## src/rtl/imem_loader.sv

```systemverilog
`default_nettype none
// ============================================================================
//  Module   : imem_loader
//  Purpose  : Program loader for the single-cycle core's instruction memory.
//             Consumes a header-prefixed word stream (header = word count N,
//             followed by N instruction words) over valid/ready and issues
//             one instruction-memory write per word. The core is held out of
//             run until the whole program has been written.
//  Ports    : clk_i, rst_n_i         - clock (rising edge), async active-low reset
//             start_i                - begin a load (accepted in IDLE and RUN)
//             s_valid_i, s_data_i    - stream word in
//             s_ready_o              - loader accepts a word this cycle
//             enable_wimem_o         - one-cycle write strobe per word
//             imem_addr_o, imem_wdata_o - write address / data
//             cpu_run_o              - core released (low = core held)
//             busy_o, done_o, err_o  - load status
//  Revision : 1.0 - initial release
// ============================================================================
module imem_loader #(
    parameter int ADDR_W = 6,
    parameter int DATA_W = 32
) (
    input  logic              clk_i,
    input  logic              rst_n_i,
    input  logic              start_i,
    input  logic              s_valid_i,
    input  logic [DATA_W-1:0] s_data_i,
    output logic              s_ready_o,
    output logic              enable_wimem_o,
    output logic [ADDR_W-1:0] imem_addr_o,
    output logic [DATA_W-1:0] imem_wdata_o,
    output logic              cpu_run_o,
    output logic              busy_o,
    output logic              done_o,
    output logic              err_o
);

    typedef enum logic [2:0] {
        ST_IDLE  = 3'd0,
        ST_LEN   = 3'd1,
        ST_LOAD  = 3'd2,
        ST_FLUSH = 3'd3,
        ST_RUN   = 3'd4
    } state_t;

    // Memory depth expressed at full stream-word width so the header is
    // range-checked against every bit, not just the low ADDR_W+1 bits.
    localparam logic [DATA_W-1:0] DEPTH = DATA_W'(1) << ADDR_W;
    localparam logic [ADDR_W:0]   ONE   = (ADDR_W+1)'(1);

    state_t            state;
    logic [ADDR_W-1:0] addr;
    logic [ADDR_W:0]   remaining;
    logic              handshake;
    logic              hdr_bad;

    assign handshake = s_valid_i & s_ready_o;
    assign hdr_bad   = (s_data_i == '0) || (s_data_i > DEPTH);

    // Status outputs decoded purely from the state register.
    assign s_ready_o = (state == ST_LEN) || (state == ST_LOAD);
    assign busy_o    = (state == ST_LEN) || (state == ST_LOAD) || (state == ST_FLUSH);
    assign cpu_run_o = (state == ST_RUN);
    assign done_o    = (state == ST_RUN);

    always_ff @(posedge clk_i or negedge rst_n_i) begin
        if (!rst_n_i) begin
            state          <= ST_IDLE;
            addr           <= '0;
            remaining      <= '0;
            enable_wimem_o <= 1'b0;
            imem_addr_o    <= '0;
            imem_wdata_o   <= '0;
            err_o          <= 1'b0;
        end else begin
            // Write strobe is a single-cycle pulse unless re-armed below.
            enable_wimem_o <= 1'b0;

            case (state)
                ST_IDLE, ST_RUN: begin
                    if (start_i) begin
                        state <= ST_LEN;
                        err_o <= 1'b0;
                    end
                end

                ST_LEN: begin
                    if (handshake) begin
                        if (hdr_bad) begin
                            state <= ST_IDLE;
                            err_o <= 1'b1;
                        end else begin
                            state     <= ST_LOAD;
                            remaining <= s_data_i[ADDR_W:0];
                            addr      <= '0;
                        end
                    end
                end

                ST_LOAD: begin
                    if (handshake) begin
                        enable_wimem_o <= 1'b1;
                        imem_addr_o    <= addr;
                        imem_wdata_o   <= s_data_i;
                        // addr may roll over after the last word of a full
                        // load, but no further write is ever issued from it.
                        addr           <= addr + 1'b1;
                        remaining      <= remaining - ONE;
                        if (remaining == ONE) begin
                            state <= ST_FLUSH;
                        end
                    end
                end

                // One cycle in which the final write pulse is presented.
                ST_FLUSH: begin
                    state <= ST_RUN;
                end

                default: begin
                    state <= ST_IDLE;
                end
            endcase
        end
    end

endmodule
`default_nettype wire

```

## config.mk

```make
export PLATFORM = ihp-sg13g2
export DESIGN_NAME = imem_loader
export DESIGN_NICKNAME = d
export VERILOG_FILES = /design/src/rtl/imem_loader.sv
export SDC_FILE = /design/constraint.sdc
export NUM_CORES = 1
export LEC_CHECK = 0
export ABC_CLOCK_PERIOD_IN_PS = 2400
export CAP_MARGIN = 20
export CORE_MARGIN = 24
export CORE_UTILIZATION = 35
export CTS_CLUSTER_SIZE = 5
export DETAILED_ROUTE_END_ITERATION = 12
export DONT_BUFFER_PORTS = 1
export PLACE_DENSITY = 0.6
export SYNTH_ARGS = -nofsm -noshare
export SYNTH_HDL_FRONTEND = slang
export SYNTH_SLANG_ARGS = --single-unit
```

## constraint.sdc

```tcl
create_clock -name clk_i -period 2.4 [get_ports clk_i]
set_input_delay 0.48 -clock clk_i [delete_from_list [all_inputs] [get_ports clk_i]]
set_output_delay 0.48 -clock clk_i [all_outputs]
set_load 0.005 [all_outputs]
```

==> results.md, run 1 <==
* CTS tree: built
* Clock transition at path regs at 50 ps
* GR Overflow Total at 0
* First-pass GRT wire length at 14400 µm
* Pins Over Slew Limit at 0
* Tmin final at 1630 ps
* CP Capture Type: flip-flop
* Vias at 1900
* PwrDens at 336 mW/mm²
* Initial Util at 36.3%
* Static leakage at 540 nW
* Worst relative slew slack at 85.0%
* Worst Path Max Fanout at 8
* DR DRC count at 0
* Vias/cell at 7.54
* Share of cells above drive strength 1 at 6.75%
* Internal at 0.00143 W
* Final #Nets at 290
* Routed wire length at 9950 µm
* Post-Route Skew at 7.37 ps
* # rows at 30
* Combinational share of power at 2.8%
* Post-synthesis instance total at 243
* DP HPWL at 7750 µm
* CTS-repair resized insts at 0
* Crit start category: flip-flop
* Initial antenna violation count at 0
* Yosys cell types at 31
* Clock Tree Root: buf_4
* GP Congestion at 0.557
* Area Growth Syn to Fin at 2.41%
* Post-CTS setup buffers at 0
* Final setup TNS at 0 ps
* Worst path arrival time at 1750 ps
* F_max at 614 MHz
* Post-Syn Area at 0.00482 mm²
* NetSw at 0.000231 W
* Number of synthesis warnings at 1
* Yosys reg bits at 56
* Die Width at 165 µm
* GRT Resource Usage Total at 4.90%
* CTS Hold Buffers Added at 0
* Clock power frac at 20.1%
* Dpl ws at 645 ps
* # IOs at 80
* Sw frac at 13.9%
* Core area at 0.0133 mm²
* Least-Margin Pin Slew at 377 ps
* Status: finished, final reports clean
* Min-delay worst type: flip-flop to flip-flop
* Unrepaired setup endpoints after global routing: false
* Largest net degree at the start of global routing at 57
* Clock latency on the worst-skew pair at 240 ps
* Chain of cells forming the critical path: nand2b_1, nor2_2, nand2_1, buf_1, buf_1, mux2_1
* Fin. Hold Viols at 0
* Max Cap Viol at 0
* Clk buf depth at 2
* Maximum vdd drop at 4840 µV
* Post-synth net total at 279
* Max-fanout violation count at 0
* Sink Count at 56
* Post-route setup slack at 773 ps
* Setup violators final at 0
* Buffers on Ports at 0
* Antenna-violating nets left at 0
* Register area share after synthesis at 56.9%
* Die area at 0.0273 mm²
* Crit path kind: flip-flop to flip-flop
* Req. time, crit path at 2520 ps
* Average size of a mapped cell at 19.8 µm²
* Tap cells at 0
* # diodes at 0
* Vias in the first global route at 1879
* Crit path largest cell delay at 270 ps
* Height of the die at 165 µm
* Average wire per standard cell at 39.5 µm
* CTS buffer count at 9
* Final worst path period share at 67.8%
* Flop pwr share at 77.1%
* Pre-antenna DRT Iters at 4
* DRT iter0 DRCs at 140
* Most frequent CP cell: buf_1
* H-tree Lvls at 3
* Slowest-stage cell, CP: nand2_1
## stage by stage
stage               instances  power [W]  cell area [µm²]  util (%)  hold slack (ps)
finish                    252    0.00166             4940      37.2              306
global route              252    0.00171             4940      37.2              292
CTS                       252    0.00167             4940      37.2              307
detailed placement        243    0.00135             4810      36.2              302
global placement          243    0.00134             4810      36.2              302
floorplan                 243    0.00134             4820         -              270
## cells in the final DEF, fill, tap and decap left out
master     n
dfrbpq_1  56
mux2_1    32
o21ai_1   23
nor4_1    15
nand2_1   14
inv_1     14
buf_1     13
nor2_1     9
buf_4      9
nand2b_1   7
nand4_1    7
nor3_1     7
a22oi_1    7
a21oi_1    6
and2_1     5
a221oi_1   5
nor4_2     4
nand3_1    4
or4_1      3
or2_1      2
nand2b_2   1
nor2_2     1
mux2_2     1
and3_2     1
xnor2_1    1
nor2b_1    1
and4_1     1
xor2_1     1
a21o_1     1
nand3b_1   1
## worst max-delay path, delay by kind of cell (launching register included)
kind                   cells  cell delay (ps)
multiplexers               1              170
AND/OR/NAND/NOR            3              690
buffers and inverters      2              410
flip-flops                 1              240
## flip-flops by register name, summed over array words and instances, names as in the netlist
register,cells
imem_wdata_o,32
remaining,7
addr,6
imem_addr_o,6
state,3
enable_wimem_o,1
err_o,1
## path summary, 6_finish.rpt
| check | startpoint | end | slack, ps | cells after the start |
|---|---|---|---|---|
| min reg2reg | imem_addr_o[3] | imem_addr_o[3] | 310 | 2 |
| max reg2reg | state[0] | imem_wdata_o[21] | 770 | 6 |
| max | state[0] | imem_wdata_o[21] | 770 | 6 |
| max in group asynchronous | rst_n_i | addr[1] | 2000 | 0 |
| min in group asynchronous | rst_n_i | imem_wdata_o[2] | 350 | 0 |
| min | imem_addr_o[3] | imem_addr_o[3] | 310 | 2 |
## metal layers
layer / vias to the layer above / global-route usage, % / wire [µm]
Metal5: - / 0 / 7
Metal4: 2 / 0.0841 / 238
Metal3: 56 / 8.88 / 5150
Metal2: 897 / 10.8 / 4550
Metal1: 945 / - / -
## kinds of logic (layout without fill, tap and decap cells)
group | Yosys count | in the layout | synth area share [%]
AOI/OAI and AO/OA | 42 | 42 | 8.80
xor gates and xnor gates | 2 | 2 | 0.602
buffers and inverters | 27 | 36 | 3.84
DFF | 56 | 56 | 56.9
muxes | 33 | 33 | 12.5
and+or+nand+nor | 83 | 83 | 17.4
## power by group through the flow
stage               Sequential [W]  Combinational, W  Clock, W
detailed placement         0.00130         0.0000467         0
global route               0.00128         0.0000528  0.000380
global placement           0.00130         0.0000456         0
CTS                        0.00128         0.0000473  0.000346
finish                     0.00128         0.0000469  0.000334
floorplan                  0.00130         0.0000393         0
## cells in the mapped netlist (all sizes together)
cell	instances	area [µm²]
nand3	4	36.3
and4	1	14.5
mux2	33	601
a221oi	5	72.6
buf	13	109
nand3b	1	12.7
a21oi	6	54.4
nor3	7	63.5
and2	5	45.4
inv	14	76.2
xor2	1	14.5
nor2	10	76.2
or4	3	43.5
nand2b	8	78.0
dfrbpq	56	2740
nand4	7	76.2
nor2b	1	9.07
a21o	1	12.7
and3	1	12.7
nand2	14	102
nor4	19	250
o21ai	23	209
or2	2	18.1
xnor2	1	14.5
a22oi	7	75.9
## area by class of cell
cell class                      count  area (µm²)
Inverter                           14        76.2
Sequential cell                    56        2740
Fill cell                         825        8340
Clock buffer                        9         131
Multi-Input combinational cell    160        1890
Timing Repair Buffer               13        94.3
Note: power is estimated with default switching activity, not from simulation.
==> run 2, diff against run 1 <==
Settings changed: ABC_CLOCK_PERIOD_IN_PS 2400 to 1400, PLACE_DENSITY 0.6 to 0.62.
Clock period 2.4 ns to 1.4 ns, I/O delays scaled along.
==> run 2 against run 1 <==
  * Clock skew shrank 1.8 ps
  * Clock-buffer cell count stayed put
  * Die area unchanged
  * First-iteration DRC count down 29%
  * Power up 71%
  * Critical endpoint is now remaining[5]
  * Largest cell class unchanged
  * Largest power group unchanged
==> results.md, run 2 (synthesis gave the netlist of run 1 again) <==
* Status: finished, final reports clean (unchanged)
* First-pass GRT wire length at 14500 µm (was 14400 µm)
* CP Capture Type: flip-flop (unchanged)
* Most frequent cells in the layout: 56 x dfrbpq_1, 32 x mux2_1, 23 x o21ai_1 (unchanged)
* H-tree Lvls at 3 (unchanged)
* Pwr Total at 0.00284 W (was 0.00166 W)
* Initial antenna violation count at 0 (unchanged)
* Crit start category: flip-flop (unchanged)
* Maximum vdd drop at 4060 µV (was 4840 µV)
* Tap cells at 0 (unchanged)
* CTS-repair resized insts at 0 (unchanged)
* CTS tree: built (unchanged)
* Vias in the first global route at 1954 (was 1879)
* Initial Util at 36.3% (unchanged)
* Req. time, crit path at 1520 ps (was 2520 ps)
* # diodes at 0 (unchanged)
* Least-Margin Pin Slew at 338 ps (was 377 ps)
* Fin. Hold Viols at 0 (unchanged)
* Vias/cell at 7.08 (was 7.54)
* CTS Hold Buffers Added at 0 (unchanged)
* RR Startpoint: state[1] (was state[0])
* Share of cells above drive strength 1 at 9.23% (was 6.75%)
* Uppermost layer routed: Metal4 (was Metal5)
* Clock latency on the worst-skew pair at 240 ps (about the same)
* Largest Register: imem_wdata_o (unchanged)
* Tmin final at 1290 ps (was 1630 ps)
* Vias at 1840 (was 1900)
* Cell Area, Placed at 0.00488 mm² (was 0.00481 mm²)
* # rows at 30 (unchanged)
* Storage cell area at 0.00274 mm² (unchanged)
* Antenna-violating nets left at 0 (unchanged)
* Pre-antenna DRT Iters at 4 (unchanged)
* Combinational share of power at 2.8% (about the same)
* Min-delay worst type: input pin to flip-flop (was flip-flop to flip-flop)
* Final #Nets at 298 (was 290)
* Max-fanout violation count at 0 (unchanged)
* DR DRC count at 0 (unchanged)
* Flop-to-flop setup slack at 110 ps (was 770 ps)
* Layout fillers at 802 (was 825)
* Core area at 0.0133 mm² (unchanged)
* # IOs at 80 (unchanged)
* Top flop regs: imem_wdata_o: 32 flops, remaining: 7 flops (unchanged)
* Crit path kind: flip-flop to flip-flop (unchanged)
* DRT iter0 DRCs at 100 (was 140)
* Inst Count DP at 251 (was 243)
* Sw frac at 13.8% (was 13.9%)
* Wire length on Metal4 at 99 µm (was 238 µm)
* Clock Tree Root: buf_4 (unchanged)
* Pins Over Slew Limit at 0 (unchanged)
* Clock power frac at 20.0% (was 20.1%)
* GP Congestion at 0.555 (was 0.557)
* Design area at 0.00501 mm² (was 0.00494 mm²)
* Max Cap Viol at 0 (unchanged)
* Multi-input logic area at 0.00189 mm² (unchanged)
* Max FFs per register at 32 (unchanged)
* Die Width at 165 µm (unchanged)
* Setup violators final at 0 (unchanged)
* Clk buf depth at 2 (unchanged)
* Worst path arrival time at 1410 ps (was 1750 ps)
* Die area at 0.0273 mm² (unchanged)
* Final worst path period share at 91.9% (was 67.8%)
* Largest net degree at the start of global routing at 57 (unchanged)
* PwrDens at 567 mW/mm² (was 336 mW/mm²)
* Reg-to-reg endpoint: remaining[5] (was imem_wdata_o[21])
* Average wire per standard cell at 37.7 µm (was 39.5 µm)
* Hold Crit Start: start_i (was imem_addr_o[3])
* Post-CTS setup buffers at 0 (unchanged)
* DR WL Metal3 at 4980 µm (was 5150 µm)
* NetSw at 0.000391 W (was 0.000231 W)
* Buffers on Ports at 0 (unchanged)
* Worst setup path startpoint: state[1] (was state[0])
* Sink Count at 56 (unchanged)
* CTS buffer count at 9 (unchanged)
* Clock transition at path regs at 50 ps (about the same)
* GR Overflow Total at 0 (unchanged)
* Non-filler cells, final at 260 (was 252)
* Worst relative slew slack at 86.5% (was 85.0%)
* Commonest non-fill, non-tap cell in the layout: dfrbpq_1 (unchanged)
* Flop pwr share at 77.2% (was 77.1%)
* Final design utilization at 37.7% (was 37.2%)
* Static leakage at 542 nW (was 540 nW)
* Hold Crit Depth at 1 (was 2)
* Worst-case reg-to-reg path depth at 6 (unchanged)
* DP HPWL at 7550 µm (was 7750 µm)
* Internal at 0.00245 W (was 0.00143 W)
* Area Growth Syn to Fin at 3.99% (was 2.41%)
* GRT Resource Usage Total at 4.88% (was 4.90%)
* Routed wire length at 9790 µm (was 9950 µm)
* Post-Route Skew at 5.54 ps (was 7.37 ps)
* Hold EP: err_o (was imem_addr_o[3])
* F_max at 777 MHz (was 614 MHz)
* Height of the die at 165 µm (unchanged)
* Worst Path Max Fanout at 7 (was 8)
* DRT Metal2 WL at 4710 µm (was 4550 µm)
* Unrepaired setup endpoints after global routing: false (unchanged)
[run 2: changes by cell type in the layout (fill, tap and decap cells not counted)]
cell | previous run | this run
buf_2 | 0 | 6
buf_1 | 13 | 14
buf_4 | 9 | 10
[run 2: area by class of cell]
type	instances	share of cell area [%]
clock buffers	9	2.61
inverters	14	1.52
multi-input cells	160	37.7
flip-flops and latches	56	54.7
repair buffers	21	3.40
[run 2: worst max-delay path by stage]
stage,to,slack (ps),depth (start not counted)
after floorplan,state[1],90,6
after global placement,remaining[5],-30,6
after detailed placement,remaining[5],-20,6
after CTS,remaining[5],120,6
after global routing,remaining[5],10,6
final,remaining[5],110,6
[run 2: power groups by stage]
stage | sequential (W) | combinational, W | clock (W)
after floorplan | 0.00222 | 0.0000674 | 0
after global placement | 0.00223 | 0.0000787 | 0
after detailed placement | 0.00223 | 0.0000804 | 0
after CTS | 0.00219 | 0.0000809 | 0.000593
after global routing | 0.00219 | 0.0000925 | 0.000652
final | 0.00219 | 0.0000807 | 0.000568
[run 2: metrics by stage]
stage / TNS, ps / setup WS, ps / hold WS (ps)
3_5_place_dp: -19.9 / -19.9 / 301
2_1_floorplan: 0 / 92.3 / 270
5_1_grt: 0 / 11.5 / 97.7
4_1_cts: 0 / 120 / 102
3_3_place_gp: -25.1 / -25.1 / 301
6_report: 0 / 113 / 117
[run 2: critical path, stage by stage, from the launching register on]
cell and delay [ps]:
dfrbpq_1 230, nand2b_2 150, nor4_2 150, nand4_1 200, buf_2 170, nor4_1 180
nor4_1 90
[run 2: layer usage]
layer / vias to the layer above / global-route usage [%]
Metal3: 20 / 8.79
Metal4: 0 / 0.101
Metal1: 965 / -
Metal5: - / 0
Metal2: 855 / 10.8
==> run 3, diff against run 2 <==
Settings changed: CORE_UTILIZATION 35 to 30, PLACE_DENSITY 0.62 to 0.55, RECOVER_POWER set to 50.
==> run 3 against run 2 <==
  * Critical path depth stayed put
  * Register-to-register slack better by 30 ps
  * Routed wire length rose by 2.2%
  * Sequential power about the same
  * Core utilization decreased by 4.9 points
  * Die area grew 12%
==> results.md, run 3 (synthesis gave the netlist of run 1 again) <==
* Status: finished, final reports clean (unchanged)
* Unrepaired setup endpoints after global routing: false (unchanged)
* Crit start category: flip-flop (unchanged)
* Uppermost layer routed: Metal4 (unchanged)
* Buffers on Ports at 0 (unchanged)
* # rows at 32 (was 30)
* Maximum vdd drop at 5260 µV (was 4060 µV)
* Area Growth Syn to Fin at 4.52% (was 3.99%)
* Commonest non-fill, non-tap cell in the layout: dfrbpq_1 (unchanged)
* Vias/cell at 7.23 (was 7.08)
* Clk buf depth at 2 (unchanged)
* Tap cells at 0 (unchanged)
* Final #Nets at 298 (unchanged)
* F_max at 798 MHz (was 777 MHz)
* Non-filler cells, final at 260 (unchanged)
* Vias in the first global route at 1958 (was 1954)
* Initial antenna violation count at 0 (unchanged)
* Top flop regs: imem_wdata_o: 32 flops, remaining: 7 flops (unchanged)
* Worst relative slew slack at 87.2% (was 86.5%)
* Wire length on Metal4 at 60 µm (was 99 µm)
* Largest Register: imem_wdata_o (unchanged)
* Initial Util at 31.5% (was 36.3%)
* Tmin final at 1250 ps (was 1290 ps)
* PwrDens at 564 mW/mm² (was 567 mW/mm²)
* Clock Tree Root: buf_4 (unchanged)
* Most frequent cells in the layout: 56 x dfrbpq_1, 32 x mux2_1, 23 x o21ai_1 (unchanged)
* GP Congestion at 0.583 (was 0.555)
* Max-fanout violation count at 0 (unchanged)
* Post-CTS setup buffers at 0 (unchanged)
* Final worst path period share at 89.5% (was 91.9%)
* Worst path arrival time at 1380 ps (was 1410 ps)
* Layout fillers at 983 (was 802)
* Combinational share of power at 2.9% (was 2.8%)
* CP Capture Type: flip-flop (unchanged)
* Final design utilization at 32.9% (was 37.7%)
* First-pass GRT wire length at 14700 µm (was 14500 µm)
* Antenna-violating nets left at 0 (unchanged)
* DR WL Metal3 at 5020 µm (was 4980 µm)
* Final setup TNS at 0 ps (unchanged)
* H-tree Lvls at 3 (unchanged)
* NetSw at 0.000387 W (was 0.000391 W)
* DP HPWL at 7790 µm (was 7550 µm)
* DR DRC count at 0 (unchanged)
* DRT iter0 DRCs at 137 (was 100)
* Routed wire length at 10000 µm (was 9790 µm)
* Fin. Hold Viols at 0 (unchanged)
* Max FFs per register at 32 (unchanged)
* Flop pwr share at 77.3% (was 77.2%)
* Vias at 1880 (was 1840)
* Flop-to-flop setup slack at 150 ps (was 110 ps)
* Internal at 0.00245 W (about the same)
* Worst Path Max Fanout at 7 (unchanged)
* Inst Count DP at 251 (unchanged)
* Static leakage at 664 nW (was 542 nW)
* Height of the die at 175 µm (was 165 µm)
* Share of cells above drive strength 1 at 9.62% (was 9.23%)
* CTS tree: built (unchanged)
* Pins Over Slew Limit at 0 (unchanged)
* GR Overflow Total at 0 (unchanged)
* Average wire per standard cell at 38.5 µm (was 37.7 µm)
* Post-Route Skew at 5.07 ps (was 5.54 ps)
* Sink Count at 56 (unchanged)
* Clock latency on the worst-skew pair at 230 ps (was 240 ps)
* Core area at 0.0153 mm² (was 0.0133 mm²)
* Crit path kind: flip-flop to flip-flop (unchanged)
* Max Cap Viol at 0 (unchanged)
* Req. time, crit path at 1520 ps (about the same)
* Least-Margin Pin Slew at 321 ps (was 338 ps)
* # diodes at 0 (unchanged)
* Largest net degree at the start of global routing at 57 (unchanged)
* Die area at 0.0305 mm² (was 0.0273 mm²)
* Die Width at 175 µm (was 165 µm)
* Setup violators final at 0 (unchanged)
* # IOs at 80 (unchanged)
* Sw frac at 13.6% (was 13.8%)
* CTS Hold Buffers Added at 0 (unchanged)
* Clock power frac at 19.8% (was 20.0%)
* Pre-antenna DRT Iters at 4 (unchanged)
* Clock transition at path regs at 50 ps (about the same)
* CTS buffer count at 9 (unchanged)
* DRT Metal2 WL at 4930 µm (was 4710 µm)
* GRT Resource Usage Total at 4.38% (was 4.88%)
* Min-delay worst type: input pin to flip-flop (unchanged)
[run 3: timing repair]
action,in CTS,in global routing
setup endpoints to repair,0,3
resized for setup,0,1
endpoints found under the hold margin,0,0
[run 3: metrics by stage]
stage,hold WS [ps],total power [W],setup WS [ps],area (µm²)
detailed placement,305,0.00231,12.4,4910
finish,119,0.00284,147,5040
global route,90.8,0.00294,10.9,5040
CTS,111,0.00286,81.5,5040
floorplan,270,0.00229,92.3,4820
global placement,303,0.00231,25.6,4910
[run 3: critical path, stage by stage (launching register included)]
cell and delay (ps):
dfrbpq_1 220, nor4_1 200, and3_2 180, nand4_1 150
buf_2 160, nor4_1 160, nor3_1 70
[run 3: power groups by stage]
| stage | Combinational, W | Sequential, W | Clock [W] |
|---|---|---|---|
| 6_report | 0.0000821 | 0.00220 | 0.000562 |
| 5_1_grt | 0.0000933 | 0.00219 | 0.000651 |
| 4_1_cts | 0.0000842 | 0.00219 | 0.000585 |
| 3_5_place_dp | 0.0000834 | 0.00223 | 0 |
| 3_3_place_gp | 0.0000835 | 0.00223 | 0 |
| 2_1_floorplan | 0.0000674 | 0.00222 | 0 |
[run 3: cell type report]
| class | count | area (µm²) | area share (%) |
|---|---|---|---|
| inverters | 14 | 76.2 | 1.51 |
| clock buffers | 9 | 131 | 2.59 |
| repair buffers | 21 | 196 | 3.89 |
| multi-input cells | 160 | 1890 | 37.6 |
| flip-flops and latches | 56 | 2740 | 54.4 |
[run 3: final timing paths]
check                                   end  cells past startpoint      startpoint
max in group asynchronous    imem_addr_o[5]                      0         rst_n_i
setup reg to reg               remaining[3]                      6        state[2]
hold reg to reg              imem_addr_o[3]                      2  imem_addr_o[3]
setup / recovery               remaining[3]                      6        state[2]
hold / removal                        err_o                      1         start_i
min in group asynchronous  imem_wdata_o[14]                      0         rst_n_i
[run 3: metal layers]
layer   track usage, %  vias up
Metal1               -      968
Metal5               0        -
Metal2            10.1      897
Metal3            7.65       15
Metal4               0        0
